File: config.mk
export PLATFORM = asap7
export DESIGN_NAME = hex_keypad_scanner
export DESIGN_NICKNAME = d
export VERILOG_FILES = /design/src/rtl/hex_keypad_scanner_pkg.sv /design/src/rtl/hex_keypad_scanner_row_sync.sv /design/src/rtl/hex_keypad_scanner.sv
export SDC_FILE = /design/constraint.sdc
export NUM_CORES = 1
export LEC_CHECK = 0
export ABC_AREA = 0
export BUFFER_PORTS_ARGS = -buffer_cell BUFx2_ASAP7_75t_R
export CAP_MARGIN = 20
export CELL_PAD_IN_SITES_DETAIL_PLACEMENT = 1
export CELL_PAD_IN_SITES_GLOBAL_PLACEMENT = 1
export CORE_MARGIN = 1.2
export CORE_UTILIZATION = 45
export CORNER = TC
export DETAILED_ROUTE_END_ITERATION = 10
export HOLD_SLACK_MARGIN = 5.0
export PLACE_DENSITY_LB_ADDON = 0.1
export SLEW_MARGIN = 5
export SYNTH_ARGS = -nofsm -noshare
export SYNTH_HDL_FRONTEND = slang
export SYNTH_HIERARCHICAL = 1
export SYNTH_MINIMUM_KEEP_SIZE = 0
export SYNTH_SLANG_ARGS = --single-unit
File: constraint.sdc
# times in ps, capacitances in fF
create_clock -name clk -period 600 [get_ports clk]
set_input_delay 30 -clock clk [delete_from_list [all_inputs] [get_ports clk]]
set_output_delay 30 -clock clk [all_outputs]
set_load 0.5 [all_outputs]
File: src/rtl/hex_keypad_scanner_pkg.sv
// hex_keypad_pkg: shared definitions for the 4x4 hex keypad scanner and the
// downstream keypad checker.
//   state_t        scanner FSM states
//   N_ROWS/N_COLS  keypad geometry
//   SETTLE_CYCLES  cycles a scan column is held before its rows are sampled
//   COL_ALL        column drive used while waiting for any key
//   lowest_row()   priority encoder, lowest set row bit wins
//   col_onehot()   one-hot column drive for a column index
//   scan_state()   SCAN state that corresponds to a column index
package hex_keypad_pkg;

  localparam int N_ROWS        = 4;
  localparam int N_COLS        = 4;
  localparam int SETTLE_CYCLES = 3;

  localparam logic [N_COLS-1:0] COL_ALL     = 4'b1111;
  localparam logic [1:0]        SETTLE_LAST = 2'(SETTLE_CYCLES - 1);

  typedef enum logic [2:0] {
    ST_IDLE,
    ST_SCAN0,
    ST_SCAN1,
    ST_SCAN2,
    ST_SCAN3,
    ST_DEBOUNCE,
    ST_RELEASE
  } state_t;

  // Scan downwards so the lowest asserted row is the one left standing.
  function automatic logic [1:0] lowest_row(input logic [N_ROWS-1:0] rows);
    logic [1:0] r;
    r = 2'd0;
    for (int i = N_ROWS - 1; i >= 0; i--) begin
      if (rows[i]) r = 2'(i);
    end
    return r;
  endfunction

  function automatic logic [N_COLS-1:0] col_onehot(input logic [1:0] c);
    logic [N_COLS-1:0] v;
    v    = '0;
    v[c] = 1'b1;
    return v;
  endfunction

  function automatic state_t scan_state(input logic [1:0] c);
    state_t s;
    // NOTE: giving a combinational result a value before the case means every
    // path assigns it, so no storage can be inferred even if a branch is missed.
    s = ST_SCAN0;
    case (c)
      2'd1:    s = ST_SCAN1;
      2'd2:    s = ST_SCAN2;
      2'd3:    s = ST_SCAN3;
      default: s = ST_SCAN0;
    endcase
    return s;
  endfunction

endpackage

File: src/rtl/hex_keypad_scanner_row_sync.sv
// row_sync: two-flop synchronizer for the raw keypad row returns.
//   clk  in   scanner clock
//   rst  in   asynchronous active-low reset, clears both stages to 0
//   d    in   raw row returns, asynchronous to clk
//   q    out  synchronized row returns
module row_sync
  import hex_keypad_pkg::*;
#(
  parameter int WIDTH = N_ROWS
) (
  input  logic             clk,
  input  logic             rst,
  input  logic [WIDTH-1:0] d,
  output logic [WIDTH-1:0] q
);

  logic [WIDTH-1:0] meta;

  // NOTE: clocked state uses non-blocking assignments so both stages sample
  // the pre-edge values; with blocking ones d would fall straight through to q.
  always_ff @(posedge clk or negedge rst) begin
    if (!rst) begin
      meta <= '0;
      q    <= '0;
    end else begin
      meta <= d;
      q    <= meta;
    end
  end

endmodule

File: src/rtl/hex_keypad_scanner.sv
// hex_keypad_scanner: column-scanning front end for the 4x4 hex keypad.
// Waits with all columns driven, scans columns 0..3 when any row returns,
// debounces the found key and emits one valid strobe per accepted press.
// Key k sits at row k/4, column k%4, so code = {row, col}.
//   DEBOUNCE_CYCLES  stable synchronized cycles needed for press and release
//   CNT_W            debounce counter width
//   clk    in   clock, rising edge
//   rst    in   asynchronous active-low reset
//   row    in   raw keypad row returns (active-high)
//   col    out  column drive (active-high), one-hot or all-ones
//   code   out  hex code of the last latched key candidate
//   valid  out  one-cycle strobe per accepted press
module hex_keypad_scanner
  import hex_keypad_pkg::*;
#(
  parameter int DEBOUNCE_CYCLES = 4,
  parameter int CNT_W           = $clog2(DEBOUNCE_CYCLES + 1)
) (
  input  logic              clk,
  input  logic              rst,
  input  logic [N_ROWS-1:0] row,
  output logic [N_COLS-1:0] col,
  output logic [3:0]        code,
  output logic              valid
);

  localparam logic [CNT_W-1:0] CNT_LAST = CNT_W'(DEBOUNCE_CYCLES - 1);
  localparam logic [CNT_W-1:0] CNT_MAX  = '1;
  localparam logic [CNT_W-1:0] CNT_ONE  = CNT_W'(1);

  logic [N_ROWS-1:0] row_s;
  state_t            state;
  logic [1:0]        settle_cnt;
  logic [CNT_W-1:0]  cnt;
  logic [1:0]        col_idx;
  logic [1:0]        row_idx;

  row_sync #(.WIDTH(N_ROWS)) u_row_sync (
    .clk (clk),
    .rst (rst),
    .d   (row),
    .q   (row_s)
  );

  // The column drive is registered alongside the state so a new column starts
  // on the same edge as its SCAN state; the settle count then covers the two
  // synchronizer stages before row_s reflects that column.
  always_ff @(posedge clk or negedge rst) begin
    if (!rst) begin
      state      <= ST_IDLE;
      col        <= COL_ALL;
      code       <= 4'h0;
      valid      <= 1'b0;
      settle_cnt <= 2'd0;
      cnt        <= '0;
      col_idx    <= 2'd0;
      row_idx    <= 2'd0;
    end else begin
      valid <= 1'b0;

      case (state)
        ST_IDLE: begin
          col <= COL_ALL;
          if (|row_s) begin
            state      <= ST_SCAN0;
            col        <= col_onehot(2'd0);
            col_idx    <= 2'd0;
            settle_cnt <= 2'd0;
          end
        end

        ST_SCAN0, ST_SCAN1, ST_SCAN2, ST_SCAN3: begin
          if (settle_cnt != SETTLE_LAST) begin
            settle_cnt <= settle_cnt + 2'd1;
          end else begin
            settle_cnt <= 2'd0;
            if (|row_s) begin
              // Lowest column wins by scan order, lowest row by the encoder.
              row_idx <= lowest_row(row_s);
              code    <= {lowest_row(row_s), col_idx};
              cnt     <= '0;
              state   <= ST_DEBOUNCE;
            end else if (col_idx == 2'(N_COLS - 1)) begin
              state <= ST_IDLE;
              col   <= COL_ALL;
            end else begin
              col_idx <= col_idx + 2'd1;
              col     <= col_onehot(col_idx + 2'd1);
              state   <= scan_state(col_idx + 2'd1);
            end
          end
        end

        ST_DEBOUNCE: begin
          if (!row_s[row_idx]) begin
            state <= ST_IDLE;
            col   <= COL_ALL;
            cnt   <= '0;
          end else if (cnt == CNT_LAST) begin
            // This cycle is the DEBOUNCE_CYCLES-th stable one.
            valid <= 1'b1;
            cnt   <= '0;
            state <= ST_RELEASE;
          end else if (cnt != CNT_MAX) begin
            cnt <= cnt + CNT_ONE;
          end
        end

        ST_RELEASE: begin
          // Only the latched column is driven, so keys in other columns are
          // invisible until this key is let go.
          if (|row_s) begin
            cnt <= '0;
          end else if (cnt == CNT_LAST) begin
            cnt   <= '0;
            state <= ST_IDLE;
            col   <= COL_ALL;
          end else if (cnt != CNT_MAX) begin
            cnt <= cnt + CNT_ONE;
          end
        end

        default: begin
          state <= ST_IDLE;
          col   <= COL_ALL;
          cnt   <= '0;
        end
      endcase
    end
  end

endmodule

* Yosys cells after proc, flatten, opt, wreduce, memory -nomap -nowiden *
Cells that the tools add are included.

word-level totals
  register bits = 29
  bits of input ports = 6
  logic and storage cells = 94

operators by class
  $add $sub $neg = 3
  magnitude comparators = 3
  eq/ne operators = 22
  muxes and demuxes = 43
  bitwise gates (word level) = 2
  reductions and logical operators = 11

operators by type and width
  operator             number
  $mux 3               14
  $mux 4               7
  $pmux 3 s4           2
  $mux 2               9
  $ne 2x2->1 const B   9
  $pmux 4 s4           1
  $reduce_and 5->1     3
  $eq 3x2->1 const B   3
  $eq 3x3->1 const B   3
  $pmux 3 s3           1
  $pmux 2 s2           2
  $reduce_or 4->1      2
  $eq 2x2->1 const B   3
  $lt 2x3->1 const B   2
  $ne 3x3->1 const B   2
  $reduce_and 3->1     2
  $mux 1               5
  $add 2x1->2 const B  2
  $add 3x1->3 const B  1
  $eq 3x1->1 const B   1
  $logic_not 3->1      1
  $bmux 1 s2           1
  $demux 1 s2          1
  $eq 2x1->1 const B   1
  other kinds (5)      6

* Longest topological paths before layout *
Gate-level depths: netlist of run 1.

  word-level depth = 9
  mapped depth = 7
  depth with buffers taken out = 6

* Modules after synthesis *
The synthesis of run 1 kept the hierarchy.

by module, submodules not included
  module              times used  cells an instance  area an instance (um^2)  sequential area each (um^2)
  hex_keypad_scanner  1           141                18.298                   7.203
  row_sync            1           17                 3.660                    3.033

* Least setup slack after synthesis of run 1 *
Ideal clock, no wire load.

  kind = reg-to-reg
  start point = reg state[0]
  end point = reg col[1]
  setup time = 26.9 ps
  arrival time = 241.3 ps
  path slack = 331.8 ps
  cell stages (with the launch flop) = 7
  buffers on the path = 1
  clock period less this slack = 268.2 ps
  path through = DFFASRHQNx1 > AND2x2 > XNOR2x2 > BUFx3 > AO21x1 > OR3x1 > OAI21x1

on the way
  longest elaborated chain between the ends = 4
  elaborated cells between the ends (all ways) = 15
  classes of those cells = eq/ne: 11; mux: 1; reduce/logical: 3

RTL lines
  what                                      RTL line                  source
  start: declaration                        hex_keypad_scanner.sv:32  state_t state;
  start signal: assignment                  hex_keypad_scanner.sv:89  state <= scan_state(col_idx + 2'd1);
  $eq 3x1->1, or another cell as far along  hex_keypad_scanner.sv:61  case (state)
  $reduce_or 4->1                           hex_keypad_scanner.sv:61
  $ne 2x2->1 (no line)                      n/a
  $reduce_and 5->1 (no line)                n/a
  end signal: assignment                    hex_keypad_scanner.sv:66  col <= col_onehot(2'd0);
  end signal: assignment                    hex_keypad_scanner.sv:88  col <= col_onehot(col_idx + 2'd1);
  end: declaration                          hex_keypad_scanner.sv:22  output logic [N_COLS-1:0] col,

Several ways; a longest one is shown, not always the timed one.
A chain may end at the register's enable or synchronous reset.

* Worst setup path after layout of run 1 *
  start point = reg state[1]
  end point = reg col[3]

The elaborated chain is that of the path after synthesis.

==> results.md, run 1 <==
- Number of antenna-violating nets in the routed design: 0
- Clock power frac: around 8%
- Post-synthesis area per instance: approximately 0.14 µm²
- Status: completed
- Die Area: just under 90 µm²
- Largest net degree at the start of global routing: 28
- RSZ-0062 raised after global routing: no
- Part of the power in combinational logic: 59.7%
- Period minus WS final: between 300 and 400 ps
- Reg-to-reg setup timing slack: around 280 ps
- Internal: roughly 0.16 mW
- Antenna diode count: 0
- Kind of end point of the critical path: flop
- Post-Syn Area: between 20 and 25 µm²
- Count of cells resized by post-cts repair: 0
- Synthesis warning total: 33
- Fraction of layout cells with a size suffix above 1: between 30% and 40%
- Clock slew at reported path FFs: 44 ps
- Initial core utilization: a little under half
- Drt wl/cell: 1.653 µm
- Max-cap viol count: 0
- Initial DRC count: 17
- Rows: 25
- Max transition margin: between 60% and 70%
- Number of cells produced by synthesis: 158
- Final Slew Violations: 0
- Final cell area excluding filler cells: between 20 and 30 µm²
- Total Routed Length: approximately 430 µm
- Period utilisation layout: 53.87%
- Element type at the critical path start: flop
- Timing-limited maximum frequency: just over 3000 MHz
- Tightest Pin Transition: between 100 and 150 ps
- Clock buffers created by TritonCTS: 3
- Final estimated routing congestion in global placement: between 0.5 and 0.6
- Depth of the CTS H-tree: 1
- TritonCTS clock tree: built
- Share of power burned in registers: between 30% and 40%
- GRT Resource Usage Total: under 10%
- First-pass GRT wire length: 726 µm
- Hold crit path type: input pin to async pin
- Reg2reg start: state[1]
- Dpl cell area: around 25 µm²
- Routed vias/inst: between 6 and 7
- Final setup skew: 5.052 ps
- Number of nets in the finished design: 216
- Buffer depth of the longest clock path: 2
- Final Hold Slack: slightly above 20 ps
- Async set-reset flop share out of synthesis: 100.0%
- Die boundary height: about 9.4 µm
- Distinct cell type count after synthesis: 31
- Grt ovf: 0
- Sinks on the clock net: 27
- R2r worst-path depth: 5
- Number of vias after detailed routing: around 1600
- Required @ worst endpoint: 632 ps
- Sum of negative setup slack: 0 ps
- Area of the multi-input gates: roughly 9.5 µm²
- Peak ir drop on the vdd network: between 0.0015 and 0.002 V
- Sw frac: between 40% and 50%
- IO Port Bufs: 14
- Area delta synth->final: 19.72%
- Die X-Extent: between 9 and 10 µm
- Number of global-route vias before repair: ~1600
- Source of the critical timing path: state[1]
- Most instantiated flip-flop cell in the synthesis netlist: DFFASRHQNx1_ASAP7_75t_R
- Power Dens Cells: 10660 nW/µm²
- Power dissipated by switching net loads: 0.1224 mW
- I/O pin cnt: 15
- Number of setup violations in the final report: 0
- Area of the core region: 46.66 µm²
- Reg2reg end: col[3]
- Post-synthesis register bit count: 27
- Layout filler cell count: 362
- Number of iterations in the first detailed-routing pass: 2
- Clock insertion delay at the later pin of the skew report: roughly 51 ps
- Leakage power figure: around 16 nW
- Type of the worst setup path: flop to flop
- Data arrival, critical path: about 360 ps
- Post-detailed-placement half-perimeter wirelength: between 300 and 400 µm
- Cell chosen for the clock root: BUFx2_ASAP7_75t_R
- Total area of sequential cells: approximately 10 µm²
- Largest fanout of any net on the critical path: 16
- Share of synthesized area occupied by flip-flops and latches: 46.61%
- Number of DRC violations after detailed routing: 0
- Number of hold violations in the final report: 0
[worst max-delay path, stage by stage, from the launching register on]
cell                     delay, ps
DFFASRHQNx1_ASAP7_75t_R        104
AND2x2_ASAP7_75t_R              44
XNOR2x2_ASAP7_75t_R             53
AO32x1_ASAP7_75t_R              49
NOR2x1_ASAP7_75t_R              34
OAI21x1_ASAP7_75t_R             18
[layer usage]
layer	up-vias	global-route usage, %	wire [µm]
M1	604	-	-
M2	926	13.11	160
M3	60	13.87	232
M4	11	1.806	24
M5	0	1.782	10
M6	0	0	0
M7	-	0	0
[worst max path at each step]
stage / endpoint / slack (ps) / cells past startpoint
3_5_place_dp: col[3] / 283 / 5
2_1_floorplan: col[1] / 332 / 6
6_report: col[3] / 277 / 5
4_1_cts: col[3] / 278 / 5
5_1_grt: col[3] / 267 / 5
3_3_place_gp: col[1] / 284 / 5
[kinds of logic (layout without fill, tap and decap cells)]
| family | count (synthesis) | in the layout | share of synthesized area (%) |
|---|---|---|---|
| fa+ha+maj | 1 | 1 | 0.5976 |
| flops | 27 | 27 | 46.61 |
| simple gates | 43 | 43 | 17.73 |
| buf+inv | 36 | 62 | 9.827 |
| other cells | 2 | 27 | 0.3984 |
| compound gates | 47 | 47 | 23.37 |
| xor+xnor | 2 | 2 | 1.461 |
[power by group through the flow]
| stage | Combinational (mW) | Sequential (mW) | Clock, mW |
|---|---|---|---|
| final | 0.167 | 0.0906 | 0.0223 |
| after global routing | 0.176 | 0.0923 | 0.0243 |
| after CTS | 0.168 | 0.0907 | 0.0227 |
| after detailed placement | 0.166 | 0.0925 | 0 |
| after global placement | 0.163 | 0.0923 | 0 |
| after floorplan | 0.154 | 0.0832 | 0 |
[state kept, by name (all words and copies together) (netlist names)]
signal / count
state: 3
code: 4
u_row_sync/meta: 4
u_row_sync/q: 4
settle_cnt: 2
col_idx: 2
cnt: 3
col: 4
valid: 1
[cell type report]
class | count | share of cell area, %
multi-input combinational | 93 | 36.05
clock buffer | 4 | 1.109
tap | 50 | 5.546
sequential | 27 | 38.94
timing repair buffer | 28 | 7.765
inverter | 30 | 6.101
tie | 27 | 4.493
[cell usage after synthesis, types with 4 or more instances]
master / instances / share of area (%)
OAI21x1_ASAP7_75t_R: 4 / 2.1
OR3x1_ASAP7_75t_R: 8 / 3.2
INVx3_ASAP7_75t_R: 8 / 2.7
DFFASRHQNx1_ASAP7_75t_R: 27 / 47
NAND2x1_ASAP7_75t_R: 9 / 3.6
AND3x1_ASAP7_75t_R: 5 / 2.0
INVx1_ASAP7_75t_R: 21 / 4.2
NOR2x1_ASAP7_75t_R: 4 / 1.6
AND2x2_ASAP7_75t_R: 9 / 3.6
AOI21x1_ASAP7_75t_R: 4 / 2.1
OA21x2_ASAP7_75t_R: 10 / 4.6
AO21x1_ASAP7_75t_R: 16 / 6.4
[cells in the final DEF, fill, tap and decap left out, types with 2 or more instances in the layout]
cell,instances
INVx1_ASAP7_75t_R,21
TIEHIx1_ASAP7_75t_R,27
AND3x1_ASAP7_75t_R,5
AO22x1_ASAP7_75t_R,2
INVx3_ASAP7_75t_R,8
AO21x1_ASAP7_75t_R,16
OAI21x1_ASAP7_75t_R,4
DFFASRHQNx1_ASAP7_75t_R,27
AND4x2_ASAP7_75t_R,2
OR3x1_ASAP7_75t_R,8
AOI22x1_ASAP7_75t_R,3
BUFx2_ASAP7_75t_R,32
NOR2x1_ASAP7_75t_R,4
NAND2x1_ASAP7_75t_R,9
AO32x1_ASAP7_75t_R,3
AOI21x1_ASAP7_75t_R,4
AND4x1_ASAP7_75t_R,2
OA21x2_ASAP7_75t_R,10
OR4x1_ASAP7_75t_R,3
OAI22x1_ASAP7_75t_R,2
AND2x2_ASAP7_75t_R,9
[repair_timing]
| action | 4_1_cts | 5_1_grt |
|---|---|---|
| hold endpoints to repair | 27 | 5 |
| setup buffers | 0 | 0 |
| hold buffers | 13 | 1 |
[stage by stage]
step	utilization, %	worst slack (ps)	instances	power, mW
floorplan	-	331.8	183	0.2376
global placement	53.53	284.1	241	0.2548
detailed placement	53.53	282.8	241	0.2582
CTS	56.19	278.0	258	0.2813
global route	56.34	267.1	259	0.2929
finish	56.34	276.8	259	0.2803
Power figures use the tool's default switching activity.
==> run 2, diff against run 1 <==
CORE_UTILIZATION = 43   (was 45)
clock period = 260 ps   (was 600 ps; I/O delays follow)
==> run 2 against run 1 <==
The run now ends with setup timing unresolved; clock power is 130% higher; worst hold slack worse by 10 ps; clock-buffer cell count stayed put; final area is 9.2% higher; non-clock buffer count is 25 higher; sequential power is 110% higher; die area is 3.4% higher.
==> results.md, run 2 (synthesized netlist as in run 1, its figures left out) <==
- I/O pin cnt: 15 (unchanged)
- Final cell area excluding filler cells: 28.69 µm² (was 26.29 µm²)
- Clock insertion delay at the later pin of the skew report: 53 ps (was 51 ps)
- Final Slew Violations: 0 (unchanged)
- Number of DRC violations after detailed routing: 0 (unchanged)
- Largest net degree at the start of global routing: 24 (was 28)
- Power Dens Cells: 24630 nW/µm² (was 10660 nW/µm²)
- Largest fanout of any net on the critical path: 3 (was 16)
- Sum of negative setup slack: -31.09 ps (was 0 ps)
- Kind of end point of the critical path: flop (unchanged)
- Number of global-route vias before repair: 1678 (was 1565)
- Depth of the CTS H-tree: 1 (unchanged)
- Number of iterations in the first detailed-routing pass: 3 (was 2)
- Initial core utilization: 45.98% (was 47.06%)
- Final estimated routing congestion in global placement: 0.5266 (was 0.5148)
- Violations in the final reports: setup timing
- Type of the worst setup path: flop to flop (unchanged)
- Reg-to-reg setup timing slack: -13 ps (was 277 ps)
- Element type at the critical path start: flop (unchanged)
- Number of nets in the finished design: 241 (was 216)
- Most common cell after layout, fill and taps aside: BUFx2_ASAP7_75t_R (unchanged)
- Required @ worst endpoint: 296 ps (was 632 ps)
- Die Area: 91.11 µm² (was 88.08 µm²)
- Antenna diode count: 0 (unchanged)
- Hold crit path type: input pin to async pin (unchanged)
- Tightest Pin Transition: 104.9 ps (was 126.8 ps)
- Commonest non-fill, non-tap cells in the layout: 39 x BUFx2_ASAP7_75t_R, 27 x DFFASRHQNx1_ASAP7_75t_R, 27 x TIEHIx1_ASAP7_75t_R, 20 x INVx1_ASAP7_75t_R, 16 x AO21x1_ASAP7_75t_R (was 32 x BUFx2_ASAP7_75t_R, 27 x DFFASRHQNx1_ASAP7_75t_R, 27 x TIEHIx1_ASAP7_75t_R, 21 x INVx1_ASAP7_75t_R, 16 x AO21x1_ASAP7_75t_R)
- Sinks on the clock net: 27 (unchanged)
- Clock buffers created by TritonCTS: 3 (unchanged)
- Drt wl/cell: 1.687 µm (was 1.653 µm)
- Setup ws final: -13.42 ps (was 276.8 ps)
- Period minus WS final: 273.4 ps (was 323.2 ps)
- Period utilisation layout: 105.2% (was 53.87%)
- Clock slew at reported path FFs: 48 ps (was 44 ps)
- Final setup skew: 7.085 ps (was 5.052 ps)
- Rows: 25 (unchanged)
- Max-cap viol count: 0 (unchanged)
- GRT Resource Usage Total: 6.910% (was 6.341%)
- Buffer depth of the longest clock path: 2 (unchanged)
- Post-detailed-placement half-perimeter wirelength: 336.8 µm (was 327.5 µm)
- Number of antenna-violating nets in the routed design: 0 (unchanged)
- TritonCTS clock tree: built (unchanged)
- Number of setup violations in the final report: 5 (was 0)
- Dpl cell area: 26.52 µm² (was 24.98 µm²)
- RSZ-0062 raised after global routing: yes (was no)
- Grt ovf: 0 (unchanged)
- Die boundary height: 9.545 µm (was 9.385 µm)
- Routed vias/inst: 6.035 (was 6.181)
- Number of hold violations in the final report: 0 (unchanged)
- Area delta synth->final: 30.68% (was 19.72%)
- Die X-Extent: 9.545 µm (was 9.385 µm)
- Leakage power figure: 20.06 nW (was 16.31 nW)
- Timing-limited maximum frequency: 3657 MHz (was 3094 MHz)
- Cell chosen for the clock root: BUFx2_ASAP7_75t_R (unchanged)
- Peak ir drop on the vdd network: 0.005290 V (was 0.001974 V)
- Fraction of layout cells with a size suffix above 1: 40.60% (was 32.54%)
- Max transition margin: 67.21% (was 60.36%)
- Status: finished, violations left (was completed)
- Post-layout total power: 0.7067 mW (was 0.2803 mW)
- Number of vias after detailed routing: 1714 (was 1601)
- First-pass GRT wire length: 800 µm (was 726 µm)
- Initial DRC count: 16 (was 17)
- Data arrival, critical path: 309 ps (was 356 ps)
- Total Routed Length: 479 µm (was 428 µm)
- IO Port Bufs: 14 (unchanged)
- Area of the core region: 47.75 µm² (was 46.66 µm²)
## run 2: worst paths after layout
kind	start	cells after the start	to
max	u_row_sync/q[0]	7	state[2]
min in group clk	row[1]	5	u_row_sync/meta[1]
max in group asynchronous	rst	5	code[3]
min reg2reg	u_row_sync/meta[0]	1	u_row_sync/q[0]
max reg2reg	u_row_sync/q[0]	7	state[2]
min	rst	5	col[1]
## run 2: stage by stage
| step | utilization [%] | cells | hold WS (ps) | setup slack, ps |
|---|---|---|---|---|
| global route | 60.09 | 284 | 13.08 | -14.23 |
| detailed placement | 55.54 | 256 | 18.60 | -5.474 |
| finish | 60.09 | 284 | 10.21 | -13.42 |
| floorplan | - | 183 | -13.67 | -4.667 |
| global placement | 55.54 | 256 | 18.52 | -2.818 |
| CTS | 59.91 | 283 | 12.40 | -9.824 |
## run 2: metal layers
metal / vias to the layer above / GRT usage (%) / wire (µm)
M7: - / 0 / 0
M6: 0 / 0 / 0
M5: 0 / 1.187 / 6
M4: 9 / 1.872 / 31
M3: 67 / 15.62 / 262
M2: 984 / 14.45 / 178
M1: 654 / - / -
## run 2: layout make-up
class,count,area [µm²]
repair buffers,53,4.418
clock buffers,4,0.2916
inverters,30,1.618
tie cells,27,1.181
well taps,50,1.458
multi-input cells,93,9.492
fillers,373,19.06
flip-flops and latches,27,10.24
## run 2: repair_timing
item                                   4_1_cts  5_1_grt
hold buffers                                21        0
gates resized for setup                      2        0
pin swaps                                    6        4
setup buffers                                2        1
setup endpoints to repair                    8       13
endpoints found under the hold margin       31        0
## run 2: report_power, final
part	switching [mW]	leakage [nW]	total (mW)	internal, mW
clock	0.0356	0.273	0.0514	0.0158
combinational	0.233	15.2	0.469	0.236
sequential	0.0273	4.58	0.187	0.159
total	0.296	20.1	0.707	0.411
## run 2: critical path: stages, from the launching register on
cell and delay, ps:
DFFASRHQNx1_ASAP7_75t_R 72, INVx3_ASAP7_75t_R 12, OR4x1_ASAP7_75t_R 44, OR4x1_ASAP7_75t_R 36, AO32x1_ASAP7_75t_R 35, BUFx3_ASAP7_75t_R 24, NOR2x1_ASAP7_75t_R 12, OA21x2_ASAP7_75t_R 22
